--- config.mk ---
export PLATFORM = asap7
export DESIGN_NAME = sm_addsub_pipe
export DESIGN_NICKNAME = d
export VERILOG_FILES = /design/src/rtl/sm_addsub_pipe.sv
export SDC_FILE = /design/constraint.sdc
export NUM_CORES = 1
export LEC_CHECK = 0
export BUFFER_PORTS_ARGS = -buffer_cell BUFx4_ASAP7_75t_R
export CAP_MARGIN = 20
export CORE_MARGIN = 1.2
export CORE_UTILIZATION = 50
export CORNER = BC
export DETAILED_ROUTE_END_ITERATION = 12
export GPL_TIMING_DRIVEN = 0
export PLACE_DENSITY_LB_ADDON = 0.3
export REMOVE_ABC_BUFFERS = 1
export SLEW_MARGIN = 0
export SYNTH_ARGS = -nofsm -noshare
export SYNTH_HDL_FRONTEND = slang
export SYNTH_SLANG_ARGS = --single-unit
--- constraint.sdc ---
# times in ps, capacitances in fF
create_clock -name Clock -period 560 [get_ports Clock]
set_input_delay 28 -clock Clock [delete_from_list [all_inputs] [get_ports Clock]]
set_output_delay 28 -clock Clock [all_outputs]
set_load 1 [all_outputs]
--- src/rtl/sm_addsub_pipe.sv ---
// Sign-magnitude fraction add/sub: 3-stage pipeline (convert, add, output), 1 op/cycle, full valid/ready back-pressure.
// Stalled stages hold their contents and empty stages still accept. Optional Lzc output is enabled by SM_ADDSUB_LZC_EN.
module sm_addsub_pipe #(
  parameter int N = 24
) (
  input  logic         Clock,
  input  logic         ResetN,
  input  logic         InValid,
  output logic         InReady,
  input  logic [N-1:0] FracA,
  input  logic         SignA,
  input  logic [N-1:0] FracB,
  input  logic         SignB,
  input  logic         Sub,
  output logic         OutValid,
  input  logic         OutReady,
  output logic [N-1:0] Result,
  output logic         ResultSign,
  output logic         ccc,
  output logic         ccz,
  output logic         ccv,
  output logic         ccn
`ifdef SM_ADDSUB_LZC_EN
  ,
  output logic [$clog2(N+2)-1:0] Lzc
`endif
);
  localparam int OPW = N + 2;
  localparam int LZW = $clog2(N + 2);

  logic           adv1, adv2, adv3;

  logic           v1_q, v1_d;
  logic [OPW-1:0] opa_q, opa_d, opb_q, opb_d;
  logic           sa1_q, sa1_d, esub1_q, esub1_d;

  logic           v2_q, v2_d;
  logic [OPW-1:0] sum_q, sum_d;
  logic           sa2_q, sa2_d, esub2_q, esub2_d;

  logic           v3_q, v3_d;
  logic [N-1:0]   res_q, res_d;
  logic           rsign_q, rsign_d, c_q, c_d, z_q, z_d, vf_q, vf_d;

  logic           eff_sb;
  logic [OPW-1:0] ext_a, ext_b;
  logic [N:0]     mag;
  logic           mag_z, rsign_w;

  always_comb begin
    adv3 = !v3_q || OutReady;
    adv2 = !v2_q || adv3;
    adv1 = !v1_q || adv2;
  end

  assign InReady = adv1;

  // S1: convert both operands to two's complement
  always_comb begin
    eff_sb  = SignB ^ Sub;
    ext_a   = {2'b00, FracA};
    ext_b   = {2'b00, FracB};
    v1_d    = v1_q;
    opa_d   = opa_q;
    opb_d   = opb_q;
    sa1_d   = sa1_q;
    esub1_d = esub1_q;
    if (adv1) begin
      v1_d = InValid;
      if (InValid) begin
        opa_d   = SignA  ? (~ext_a + OPW'(1)) : ext_a;
        opb_d   = eff_sb ? (~ext_b + OPW'(1)) : ext_b;
        sa1_d   = SignA;
        esub1_d = SignA ^ eff_sb;
      end
    end
  end

  // S2: add; OPW bits are enough for the worst-case magnitude
  always_comb begin
    v2_d    = v2_q;
    sum_d   = sum_q;
    sa2_d   = sa2_q;
    esub2_d = esub2_q;
    if (adv2) begin
      v2_d = v1_q;
      if (v1_q) begin
        sum_d   = opa_q + opb_q;
        sa2_d   = sa1_q;
        esub2_d = esub1_q;
      end
    end
  end

  // S3: low N+1 bits of |sum|, conditional invert plus one
  always_comb begin
    mag     = (sum_q[N:0] ^ {(N+1){sum_q[OPW-1]}}) + {{N{1'b0}}, sum_q[OPW-1]};
    mag_z   = (mag == '0);
    rsign_w = sum_q[OPW-1] && !mag_z;
    v3_d    = v3_q;
    res_d   = res_q;
    rsign_d = rsign_q;
    c_d     = c_q;
    z_d     = z_q;
    vf_d    = vf_q;
    if (adv3) begin
      v3_d = v2_q;
      if (v2_q) begin
        res_d   = mag[N-1:0];
        rsign_d = rsign_w;
        c_d     = mag[N];
        z_d     = mag_z;
        vf_d    = esub2_q && (rsign_w != sa2_q) && !mag_z;
      end
    end
  end

`ifdef SM_ADDSUB_LZC_EN
  logic [LZW-1:0] lzc_q, lzc_d, lzc_w;

  always_comb begin
    lzc_w = LZW'(N + 1);
    for (int i = 0; i <= N; i++) begin
      if (mag[i]) lzc_w = LZW'(N - i);
    end
    lzc_d = lzc_q;
    if (adv3 && v2_q) lzc_d = lzc_w;
  end

  always_ff @(posedge Clock) begin
    if (!ResetN) lzc_q <= '0;
    else         lzc_q <= lzc_d;
  end

  assign Lzc = lzc_q;
`endif

  always_ff @(posedge Clock) begin
    if (!ResetN) begin
      v1_q    <= 1'b0;
      opa_q   <= '0;
      opb_q   <= '0;
      sa1_q   <= 1'b0;
      esub1_q <= 1'b0;
      v2_q    <= 1'b0;
      sum_q   <= '0;
      sa2_q   <= 1'b0;
      esub2_q <= 1'b0;
      v3_q    <= 1'b0;
      res_q   <= '0;
      rsign_q <= 1'b0;
      c_q     <= 1'b0;
      z_q     <= 1'b0;
      vf_q    <= 1'b0;
    end else begin
      v1_q    <= v1_d;
      opa_q   <= opa_d;
      opb_q   <= opb_d;
      sa1_q   <= sa1_d;
      esub1_q <= esub1_d;
      v2_q    <= v2_d;
      sum_q   <= sum_d;
      sa2_q   <= sa2_d;
      esub2_q <= esub2_d;
      v3_q    <= v3_d;
      res_q   <= res_d;
      rsign_q <= rsign_d;
      c_q     <= c_d;
      z_q     <= z_d;
      vf_q    <= vf_d;
    end
  end

  assign OutValid   = v3_q;
  assign Result     = res_q;
  assign ResultSign = rsign_q;
  assign ccc        = c_q;
  assign ccz        = z_q;
  assign ccv        = vf_q;
  assign ccn        = rsign_q;
endmodule
### Word-level counts from Yosys, hierarchy flattened

Index checks and enable logic that the tools add are counted.
W data, S select, Z words.

| storage, ports and cells | value |
|---|---|
| bits in registers | 113 |
| bits of input ports | 55 |
| output and inout port bits | 31 |
| logic and storage cells | 41 |

| operators by class | value |
|---|---|
| $add $sub $neg | 4 |
| equal/unequal tests | 1 |
| muxes and demuxes | 2 |
| bitwise logic cells | 5 |
| reductions and logical operators | 14 |

Operators with widths:

| operator | number |
|---|---|
| $add A26 B1 Y26 const B | 2 |
| $mux W26 | 2 |
| $not A24 Y26 | 2 |
| $add A26 B26 Y26 | 1 |
| $add A25 B1 Y25 | 1 |
| $logic_not A25 Y1 | 1 |
| $xor A25 B25 Y25 | 1 |
| $reduce_and A2 Y1 | 3 |
| $logic_not A1 Y1 | 4 |
| $logic_and A1 B1 Y1 | 3 |
| $logic_or A1 B1 Y1 | 3 |
| $xor A1 B1 Y1 | 2 |
| $ne A1 B1 Y1 | 1 |

### Longest topological paths before layout

Gate-level depths: netlist of the first run.

| depth | value |
|---|---|
| depth in word-level cells | 8 |
| mapped depth | 11 |
| gate-level depth less buffers | 11 |

### Least setup slack after synthesis of the first run

OpenSTA, ideal clock, no wires.

| timing path | value |
|---|---|
| kind | register -> register |
| from | reg sum_q[0] |
| to | reg rsign_q (netlist: ResultSign) |
| library setup time | 9.2 ps |
| arrival | 310.9 ps |
| data required time | 550.8 ps |
| slack | 239.9 ps |
| stages on the path, launching flop included | 12 |
| buffers on the path | 2 |
| period minus slack after synthesis | 320.1 ps |
| cell sequence | DFFHQNx1 -> BUFx3 -> AND4x2 -> AND4x1 -> OA211x2 -> BUFx3 -> AND4x1 -> XNOR2x2 -> OR5x1 -> OR3x1 -> OR5x1 -> AO32x1 |

| between the ends | value |
|---|---|
| cells in the longest elaborated chain, start to end | 5 |

RTL lines:

| element | RTL line | source |
|---|---|---|
| start, declared | 38 | `logic [OPW-1:0] sum_q, sum_d;` |
| start signal, assigned | 162 | `sum_q <= sum_d;` |
| $xor A25 B25 Y25 | 97 | `mag = (sum_q[N:0] ^ {(N+1){sum_q[OPW-1]}}) + {{N{1'b0}}, sum_q[OPW-1]};` |
| $add A25 B1 Y25 | 97 |  |
| $logic_not A25 Y1 | 98 | `mag_z = (mag == '0);` |
| $logic_not A1 Y1 | 99 | `rsign_w = sum_q[OPW-1] && !mag_z;` |
| $logic_and A1 B1 Y1 | 99 |  |
| end signal, assigned | 167 | `rsign_q <= rsign_d;` |
| end, declared | 43 | `logic rsign_q, rsign_d, c_q, c_d, z_q, z_d, vf_q, vf_d;` |

Every way passes these cells.
A chain may end at the register's enable or synchronous reset.

### Worst setup path in the final report of the first run

| timing path | value |
|---|---|
| from | reg sum_q[25] |
| to | reg vf_q (netlist: ccv) |

| between the ends | value |
|---|---|
| cells in the longest elaborated chain, start to end | 8 |

RTL lines:

| element | RTL line | source |
|---|---|---|
| $xor A25 B25 Y25 | 97 |  |
| $add A25 B1 Y25 | 97 |  |
| $logic_not A25 Y1 | 98 |  |
| $logic_not A1 Y1 | 99, 113 |  |
| $logic_and A1 B1 Y1 | 99 |  |
| $ne A1 B1 Y1 | 113 | `vf_d = esub2_q && (rsign_w != sa2_q) && !mag_z;` |
| $logic_and A1 B1 Y1 | 113 |  |
| $logic_and A1 B1 Y1 (*) | 113 |  |
| end signal, assigned | 170 | `vf_q <= vf_d;` |
| end, declared | 43 |  |

Every way passes the cells marked *; elsewhere a longest branch is shown, timed or not.

==> run summary, run 1 <==
Status = complete, no violations
Initial core utilization = 51.76%
Footprint of the multi-input gates = 72.91 um^2
Slew @ Worst Pin = 183.1 ps
GP Congestion = 0.5519
Minimum clock period = 426.4 ps
Relative slew slack = 42.80%
Dpl ws = 136.2 ps
Leakage = 86.85 nW
Boundary Pins = 86
Layout Skew = 3.924 ps
Core area = 217.3 um^2
# nets final = 985
Tcrit/Tclk final = 76.15%
Die width = 17.40 um
Final setup fails = 0
Max incr delay on CP = 84 ps
CTS tree = done
Reg area = 32.37 um^2
Worst skew pair latency = 51 ps
H-Tree Depth = 3
First-pass GRT wire length = 3027 um
Worst-path clk slew = 25 ps
Power Total = 836.4 uW
CTS buffer count = 9
Post-CTS Hold Fix Bufs = 2
Cell Pwr Density = 6754 nW/um^2
Clock root cell = BUFx4
Final design utilization = 56.99%
Yosys reg bits = 111
Syn Std Cell Area = 112.5 um^2
Mapped Avg Cell Area = 0.1274 um^2
Resized cells post-CTS = 0
Most common cell after layout, fill and taps aside = NAND2x1
Final antenna-violating net count = 0
DR iter-0 viols = 167
Crit path DAT = 479 ps
IO Port Bufs = 85
Post-synth top flop = DFFHQNx1
DRC viols = 0
Tot GR Track Use = 7.282%
Largest net degree at the start of global routing = 108
RSZ-0062 raised after global routing = no
Total gr overflow = 0
Vias/cell = 7.069
Critical path cell sequence = BUFx12f, INVx1, AND4x1, OA211x2, AND4x1, XNOR2x2, OR5x1, OR3x1, OR5x1, AO32x1
Critical Path Source Type = flop
Num rows = 54
Worst-path fanout max = 24
Die Area = 302.7 um^2
Worst VDD drop = 2.068 mV
Slowest CP cell = DFFHQNx1
Final hold viol count = 0
Most frequent cells in the layout = NAND2x1 (124), DFFHQNx1 (111), BUFx4 (94), OA211x2 (87), XNOR2x2 (72)
CP Data Required Time = 613 ps
Clk sinks = 111
Max Freq = 2.345 GHz
Drt total wl = 1794 um
Setup TNS = 0 ps
Longest Clk Path Bufs = 2
DR WL/cell = 1.722 um
YS warnings = 1
Slew Limit Fails = 0
DIE HEIGHT = 17.40 um
Antenna cells = 0
Share of layout cells above drive strength 1 = 47.86%
Post-Synthesis Cells = 883
Part of the Yosys area used for sequential elements = 28.78%
Critical path class = flop to flop
Unique cell type count in the Yosys netlist = 37
Layout area overhead = 10.11%
Vias in the first global route = 6834
Worst setup EP type = flop
Async set or reset register ratio after synthesis = 0%
PnR worst setup slack = 133.6 ps
Drt first pass iters = 4
Setup Fix Bufs, Post-CTS = 0
Max_cap viols = 0
Hold Path Class = input pin to flop
Dpl hpwl = 1353 um
Layout fillers = 1193
Detailed-route via count = 7366
[final timing paths]
kind                                from                      to  slack (ps)  cells past startpoint
setup / recovery  sum_q[25]$_SDFFE_PN0P_        ccv$_SDFFE_PN0P_         134                     10
hold / removal                 FracB[14]  opb_q[14]$_SDFFE_PN0P_           3                      3
setup reg to reg  sum_q[25]$_SDFFE_PN0P_        ccv$_SDFFE_PN0P_         134                     10
hold reg to reg         ccz$_SDFFE_PN0P_        ccz$_SDFFE_PN0P_          44                      2
[routing by layer]
| layer | vias up | track usage (%) | routed length, um |
|---|---|---|---|
| M2 | 3995 | 17.83 | 811 |
| M3 | 212 | 13.54 | 824 |
| M5 | 0 | 2.170 | 49 |
| M6 | 0 | 0 | 0 |
| M1 | 3118 | - | - |
| M7 | - | 0 | 0 |
| M4 | 41 | 2.069 | 109 |
[metrics by stage]
| stage | cell area, um^2 | std cells | hold slack (ps) |
|---|---|---|---|
| after floorplan | 108.2 | 826 | 28.23 |
| after global placement | 120.0 | 1019 | 43.16 |
| after detailed placement | 121.2 | 1023 | 43.63 |
| after CTS | 123.8 | 1041 | 0.5300 |
| after global routing | 123.8 | 1042 | 0.04744 |
| final | 123.8 | 1042 | 2.827 |
[area by class of cell]
cell class	instances	area share (%)
clock buffer	12	1.636
tap	108	2.543
sequential	111	26.14
clock inverter	4	0.2826
timing repair buffer	92	8.123
multi-input combinational	647	58.88
inverter	68	2.402
[Yosys cell counts (14+ instances only)]
cell type  number  area [um^2]
OR2x2          26        2.274
OR3x1          30        2.624
INVx1          68        2.974
AO21x1         42        3.674
AND2x2         29        2.537
DFFHQNx1      111        32.37
XNOR2x2        72        11.55
BUFx2          53        3.864
AOI21x1        14        1.633
XOR2x2         48        7.698
AND3x1         17        1.487
MAJx2          22        2.887
OR4x1          17        1.735
OA21x2         48        4.899
NAND2x1       125        10.94
OA211x2        87        10.15
[state kept, by name (all words and copies together) (netlist names)]
| name | flops |
|---|---|
| esub2_q | 1 |
| ccz | 1 |
| ResultSign | 1 |
| ccv | 1 |
| esub1_q | 1 |
| v2_q | 1 |
| sum_q | 26 |
| Result | 24 |
| sa2_q | 1 |
| v1_q | 1 |
| opb_q | 25 |
| OutValid | 1 |
| sa1_q | 1 |
| opa_q | 25 |
| ccc | 1 |
[worst max-delay path, delay by kind of cell, from the launching register on]
family                    cells  cell delay, ps
AOI/OAI and AO/OA             2              56
and+or+nand+nor               5             161
buffers and inverters         2              85
xor gates and xnor gates      1              29
DFF                           1              84
[report_power, final]
group          leakage (nW)  total [mW]  switching [mW]  internal (mW)
Combinational          66.8       0.272           0.104          0.167
Clock                  2.09       0.208           0.104          0.103
Sequential             17.9       0.357          0.0329          0.324
Total                  86.9       0.836           0.242          0.595
[logic make-up (layout without fill, tap and decap cells)]
kind of cell,after synthesis,in the layout,synth area share [%]
xor+xnor,122,122,17.42
flops,111,111,28.78
simple gates,283,283,22.89
buf+inv,125,176,6.443
compound gates,219,219,21.71
fa+ha+maj,23,23,2.748
(Power assumes the default switching activity.)
==> run 2: changes to the inputs <==
--- a/config.mk
+++ b/config.mk
@@ -5,6 +5,7 @@
 export SDC_FILE = /design/constraint.sdc
 export NUM_CORES = 1
 export LEC_CHECK = 0
+export ABC_AREA = 1
 export BUFFER_PORTS_ARGS = -buffer_cell BUFx4_ASAP7_75t_R
 export CAP_MARGIN = 20
 export CORE_MARGIN = 1.2
==> constraint.sdc (replaced) <==
# times in ps, capacitances in fF
create_clock -name Clock -period 430 [get_ports Clock]
set_input_delay 21.5 -clock Clock [delete_from_list [all_inputs] [get_ports Clock]]
set_output_delay 21.5 -clock Clock [all_outputs]
set_load 1 [all_outputs]
==> run summary, run 2 <==
Status = complete, no violations
P_int = 755.7 uW
First-pass GRT wire length = 3535 um
DR WL/cell = 1.693 um
Logic pwr share = 38.2%
Drt first pass iters = 3
Vias in the first global route = 7896
Share of layout cells above drive strength 1 = 36.49%
Setup TNS = 0 ps
Dpl hpwl = 1697 um
Resized cells post-CTS = 0
Mapped Avg Cell Area = 0.1215 um^2
Cell taking the most area after synthesis = DFFHQNx1
Clock root cell = BUFx4
CTS buffer count = 9
Tot GR Track Use = 7.694%
GP Congestion = 0.5494
Critical path class = flop to flop
Minimum clock period = 365.3 ps
DR iter-0 viols = 111
Clk pwr share = 21.6%
# nets final = 1192
Core area = 248.6 um^2
Worst-path clk slew = 26 ps
Boundary Pins = 86
Regs by FF count = sum_q: 26 flops, opa_q: 25 flops, opb_q: 25 flops
Largest register FFs = 26
Slew @ Worst Pin = 225.8 ps
Leakage = 91.52 nW
Antenna cells = 0
YS warnings = 1
Final hold viol count = 0
IO Port Bufs = 85
DIE HEIGHT = 18.35 um
Switching power share of the total = 32.70%
Layout area overhead = 10.90%
Share of power burned in registers = 40.2%
Wire length on M2 = 893 um
Post-synth top flop = DFFHQNx1
Ranking of synthesized cells by area = DFFHQNx1 (25%), XOR2x2 (12%), AOI21x1 (8.6%)
DRC viols = 0
Critical Path Source Type = flop
Num rows = 58
Unique cell type count in the Yosys netlist = 33
Slew Limit Fails = 0
M3 WL = 1054 um
Initial core utilization = 51.18%
Worst VDD drop = 2.252 mV
Relative slew slack = 29.43%
Cell Pwr Density = 7958 nW/um^2
Max Freq = 2.737 GHz
Total gr overflow = 0
Post-Synthesis Cells = 1047
M4 Routed Length = 136 um
Reg with most FFs = sum_q
Most common cell after layout, fill and taps aside = INVx1
Worst skew pair latency = 52 ps
Worst-path fanout max = 29
Placed Area = 137.0 um^2
Die Area = 336.8 um^2
P_sw = 367.2 uW
Longest Clk Path Bufs = 2
Tcrit/Tclk final = 84.96%
Final antenna-violating net count = 0
CP Data Required Time = 469 ps
Clk sinks = 111
Syn Std Cell Area = 127.3 um^2
Layout Skew = 4.860 ps
Detailed-route via count = 8341
Commonest cells post-synth = INVx1 (129), AO21x1 (120), DFFHQNx1 (111), NOR2x1 (111), AOI21x1 (94)
Final setup fails = 0
Worst setup EP type = flop
Final instance area = 141.1 um^2
Part of the Yosys area used for sequential elements = 25.44%
Largest net degree at the start of global routing = 50
Vias/cell = 6.641
Hold Path Class = input pin to flop
Layout fillers = 1329
Max_cap viols = 0
RSZ-0062 raised after global routing = no
Most frequent cells in the layout = INVx1 (128), AO21x1 (120), DFFHQNx1 (111), NOR2x1 (111)
Final design utilization = 56.76%
Die width = 18.35 um
Top cell type's share of synthesized area = 25.44%
Drt total wl = 2127 um
CTS tree = done
Async set or reset register ratio after synthesis = 0%
Crit path DAT = 404 ps
H-Tree Depth = 3
Count leader, synth = INVx1
Yosys reg bits = 111
[run 2: power by group through the flow]
stage / Sequential, mW / Clock, mW / Combinational (mW)
finish: 0.451 / 0.243 / 0.429
global route: 0.453 / 0.256 / 0.448
CTS: 0.451 / 0.246 / 0.431
detailed placement: 0.466 / 0 / 0.425
global placement: 0.469 / 0 / 0.424
floorplan: 0.466 / 0 / 0.361
[run 2: layout make-up]
class | count | area [um^2] | area share (%)
clock buffer | 13 | 1.735 | 1.229
timing repair buffer | 120 | 12.23 | 8.668
sequential | 111 | 32.37 | 22.94
tap | 116 | 3.383 | 2.397
clock inverter | 2 | 0.2333 | 0.1653
multi-input combinational | 765 | 85.51 | 60.60
inverter | 129 | 5.657 | 4.009
[run 2: what timing repair did]
action / in CTS / in global routing
endpoints found under the hold margin: 29 / 2
hold buffers: 28 / 2
setup buffers: 0 / 0
[run 2: critical path: stages, from the launching register on]
cell      delay [ps]
DFFHQNx1          43
NOR2x1            18
AND2x2            21
NOR2x1            85
INVx1            110
AO21x1            41
AOI21x1           10
[run 2: metal layers]
metal	track usage (%)	vias to the layer above	part of all wire [%]
M3	15.96	259	50
M2	17.66	4498	42
M1	-	3546	-
M4	1.866	38	6.4
M7	0	-	0
M6	0	0	0
M5	1.765	0	2.0
[run 2: metrics by stage]
stage	setup slack, ps	power (mW)	cells	hold slack (ps)
6_report	64.67	1.123	1256	2.551
5_1_grt	48.46	1.158	1256	1.226
4_1_cts	67.67	1.128	1254	0.1711
3_5_place_dp	74.54	0.8910	1211	38.21
3_3_place_gp	4.768	0.8925	1206	37.54
2_1_floorplan	43.86	0.8266	1005	21.73
[run 2: worst paths after layout]
kind / depth (start not counted) / end / slack (ps) / start
setup / recovery: 6 / sum_q[16]$_SDFFE_PN0P_ / 65 / OutValid$_SDFFE_PN0P_
hold / removal: 4 / opb_q[2]$_SDFFE_PN0P_ / 3 / FracB[2]
hold reg to reg: 1 / esub2_q$_SDFFE_PN0P_ / 39 / esub2_q$_SDFFE_PN0P_
setup reg to reg: 6 / sum_q[16]$_SDFFE_PN0P_ / 65 / OutValid$_SDFFE_PN0P_
[run 2: kinds of logic (layout without fill, tap and decap cells)]
family | Yosys count | after routing | synth area share (%)
AND/OR/NAND/NOR | 297 | 297 | 22.64
flip-flops | 111 | 111 | 25.44
buffers and inverters | 171 | 264 | 7.367
AO/OA/AOI/OAI | 317 | 317 | 25.61
adder cells (fa/ha/maj) | 7 | 7 | 0.7791
XOR/XNOR | 144 | 144 | 18.17
==> run 3: changes to the inputs <==
==> constraint.sdc (replaced) <==
# times in ps, capacitances in fF
create_clock -name Clock -period 300 [get_ports Clock]
set_input_delay 15 -clock Clock [delete_from_list [all_inputs] [get_ports Clock]]
set_output_delay 15 -clock Clock [all_outputs]
set_load 1 [all_outputs]
==> run summary, run 3 (synthesis results as in run 2) <==
Status = finished with violations
Failing checks = hold timing
Layout Skew = 5.074 ps
Crit path DAT = 336 ps
Largest register FFs = 26
Leakage = 93.93 nW
Reg with most FFs = sum_q
Slew Limit Fails = 0
Clk pwr share = 21.4%
Min Hold Slack = -0.1022 ps
M4 Use GR = 1.798%
DRC viols = 0
Largest net degree at the start of global routing = 50
Regs by FF count = sum_q: 26 flops, opa_q: 25 flops, opb_q: 25 flops
Tcrit/Tclk final = 97.29%
Switching power share of the total = 32.71%
Clk sinks = 111
GRT Max-Usage Layer = M2
Max Freq = 3.426 GHz
Critical path class = flop to flop
DR WL/cell = 1.677 um
P_int = 1.092 mW
Non-filler cells, final = 1297
Inst Count DP = 1211
Minimum clock period = 291.9 ps
CP Data Required Time = 344 ps
Final setup fails = 0
GP Congestion = 0.5494
# nets final = 1233
Worst skew pair latency = 53 ps
Drt total wl = 2175 um
Layout fillers = 1315
DIE HEIGHT = 18.35 um
Tot GR Track Use = 7.832%
Most frequent cells in the layout = INVx1 (126), AO21x1 (120), DFFHQNx1 (110), NOR2x1 (108)
Slew @ Worst Pin = 221.6 ps
Final design utilization = 58.07%
CTS tree = done
CTS buffer count = 9
RSZ-0062 raised after global routing = yes
Longest Clk Path Bufs = 2
Critical Path Source Type = flop
Final hold viol count = 1
Logic pwr share = 38.8%
Share of layout cells above drive strength 1 = 39.20%
Drt first pass iters = 4
Layout area overhead = 13.45%
Vias in the first global route = 8102
Worst setup EP type = flop
Hold Path Class = input pin to flop
M2 GRT Util = 17.83%
Cell Pwr Density = 11250 nW/um^2
Total gr overflow = 0
Vias/cell = 6.535
H-Tree Depth = 3
Dpl hpwl = 1697 um
Most common cell after layout, fill and taps aside = INVx1
Core area = 248.6 um^2
M3 usage = 16.48%
Num rows = 58
Relative slew slack = 30.77%
Final instance area = 144.4 um^2
Worst VDD drop = 3.228 mV
Initial core utilization = 51.18%
Clock root cell = BUFx4
Detailed-route via count = 8476
Worst-path fanout max = 29
Max_cap viols = 0
Die width = 18.35 um
Final antenna-violating net count = 0
P_sw = 531.1 uW
First-pass GRT wire length = 3606 um
Antenna cells = 0
DR iter-0 viols = 87
IO Port Bufs = 85
Placed Area = 137.0 um^2
Die Area = 336.8 um^2
Share of power burned in registers = 39.8%
Boundary Pins = 86
Worst-path clk slew = 28 ps
run 3: cell count changes in the layout (fill, tap and decap cells not counted), sizes merged:
cell,previous run,this run
BUF,133,174
run 3: power groups by stage:
stage               Clock [mW]  Combinational (mW)  Sequential, mW
finish                   0.348               0.630           0.645
global route             0.367               0.657           0.649
CTS                      0.352               0.630           0.646
detailed placement           0               0.609           0.668
global placement             0               0.607           0.672
floorplan                    0               0.517           0.668
run 3: worst max-delay path: stages, from the launching register on:
cell and delay [ps]:
DFFHQNx1 42, NOR2x1 17, NOR2x1 75, INVx3 66
OA21x2 30, OA21x2 16, AND2x4 14
run 3: what timing repair did:
action                                 4_1_cts  5_1_grt
pin swaps                                    1        9
endpoints found under the hold margin       45        2
setup endpoints to repair                  100        3
setup buffers                                2        5
cloned                                       0        0
gates resized for setup                      6        2
hold buffers                                63        2
run 3: per-stage QoR:
stage	setup WS, ps	power, mW	setup TNS (ps)
detailed placement	-55.46	1.277	-2497
CTS	1.222	1.627	0
global placement	-125.2	1.279	-7847
floorplan	-86.14	1.185	-3267
global route	-1.076	1.673	-1.076
finish	8.142	1.624	0
run 3: metal layers:
metal  vias to the layer above  routed length, um
M2                        4553                912
M6                           0                  0
M5                           0                 44
M1                        3629                  -
M7                           -                  0
M3                         255               1093
M4                          39                126
run 3: final timing paths:
| path | start | endpoint | slack, ps | depth (start not counted) |
|---|---|---|---|---|
| max | OutValid$_SDFFE_PN0P_ | ResultSign$_SDFFE_PN0P_ | 8 | 6 |
| min | FracB[20] | opb_q[20]$_SDFFE_PN0P_ | -0.1 | 4 |
| max reg2reg | OutValid$_SDFFE_PN0P_ | ResultSign$_SDFFE_PN0P_ | 8 | 6 |
| min reg2reg | esub2_q$_SDFFE_PN0P_ | esub2_q$_SDFFE_PN0P_ | 39 | 1 |
run 3: layout make-up:
cell class	count	area, um^2	area share (%)
clock inverter	2	0.2333	0.1616
sequential	111	32.38	22.43
timing repair buffer	161	15.19	10.52
inverter	129	5.701	3.949
tap	116	3.383	2.343
multi-input combinational	765	85.75	59.39
clock buffer	13	1.735	1.202
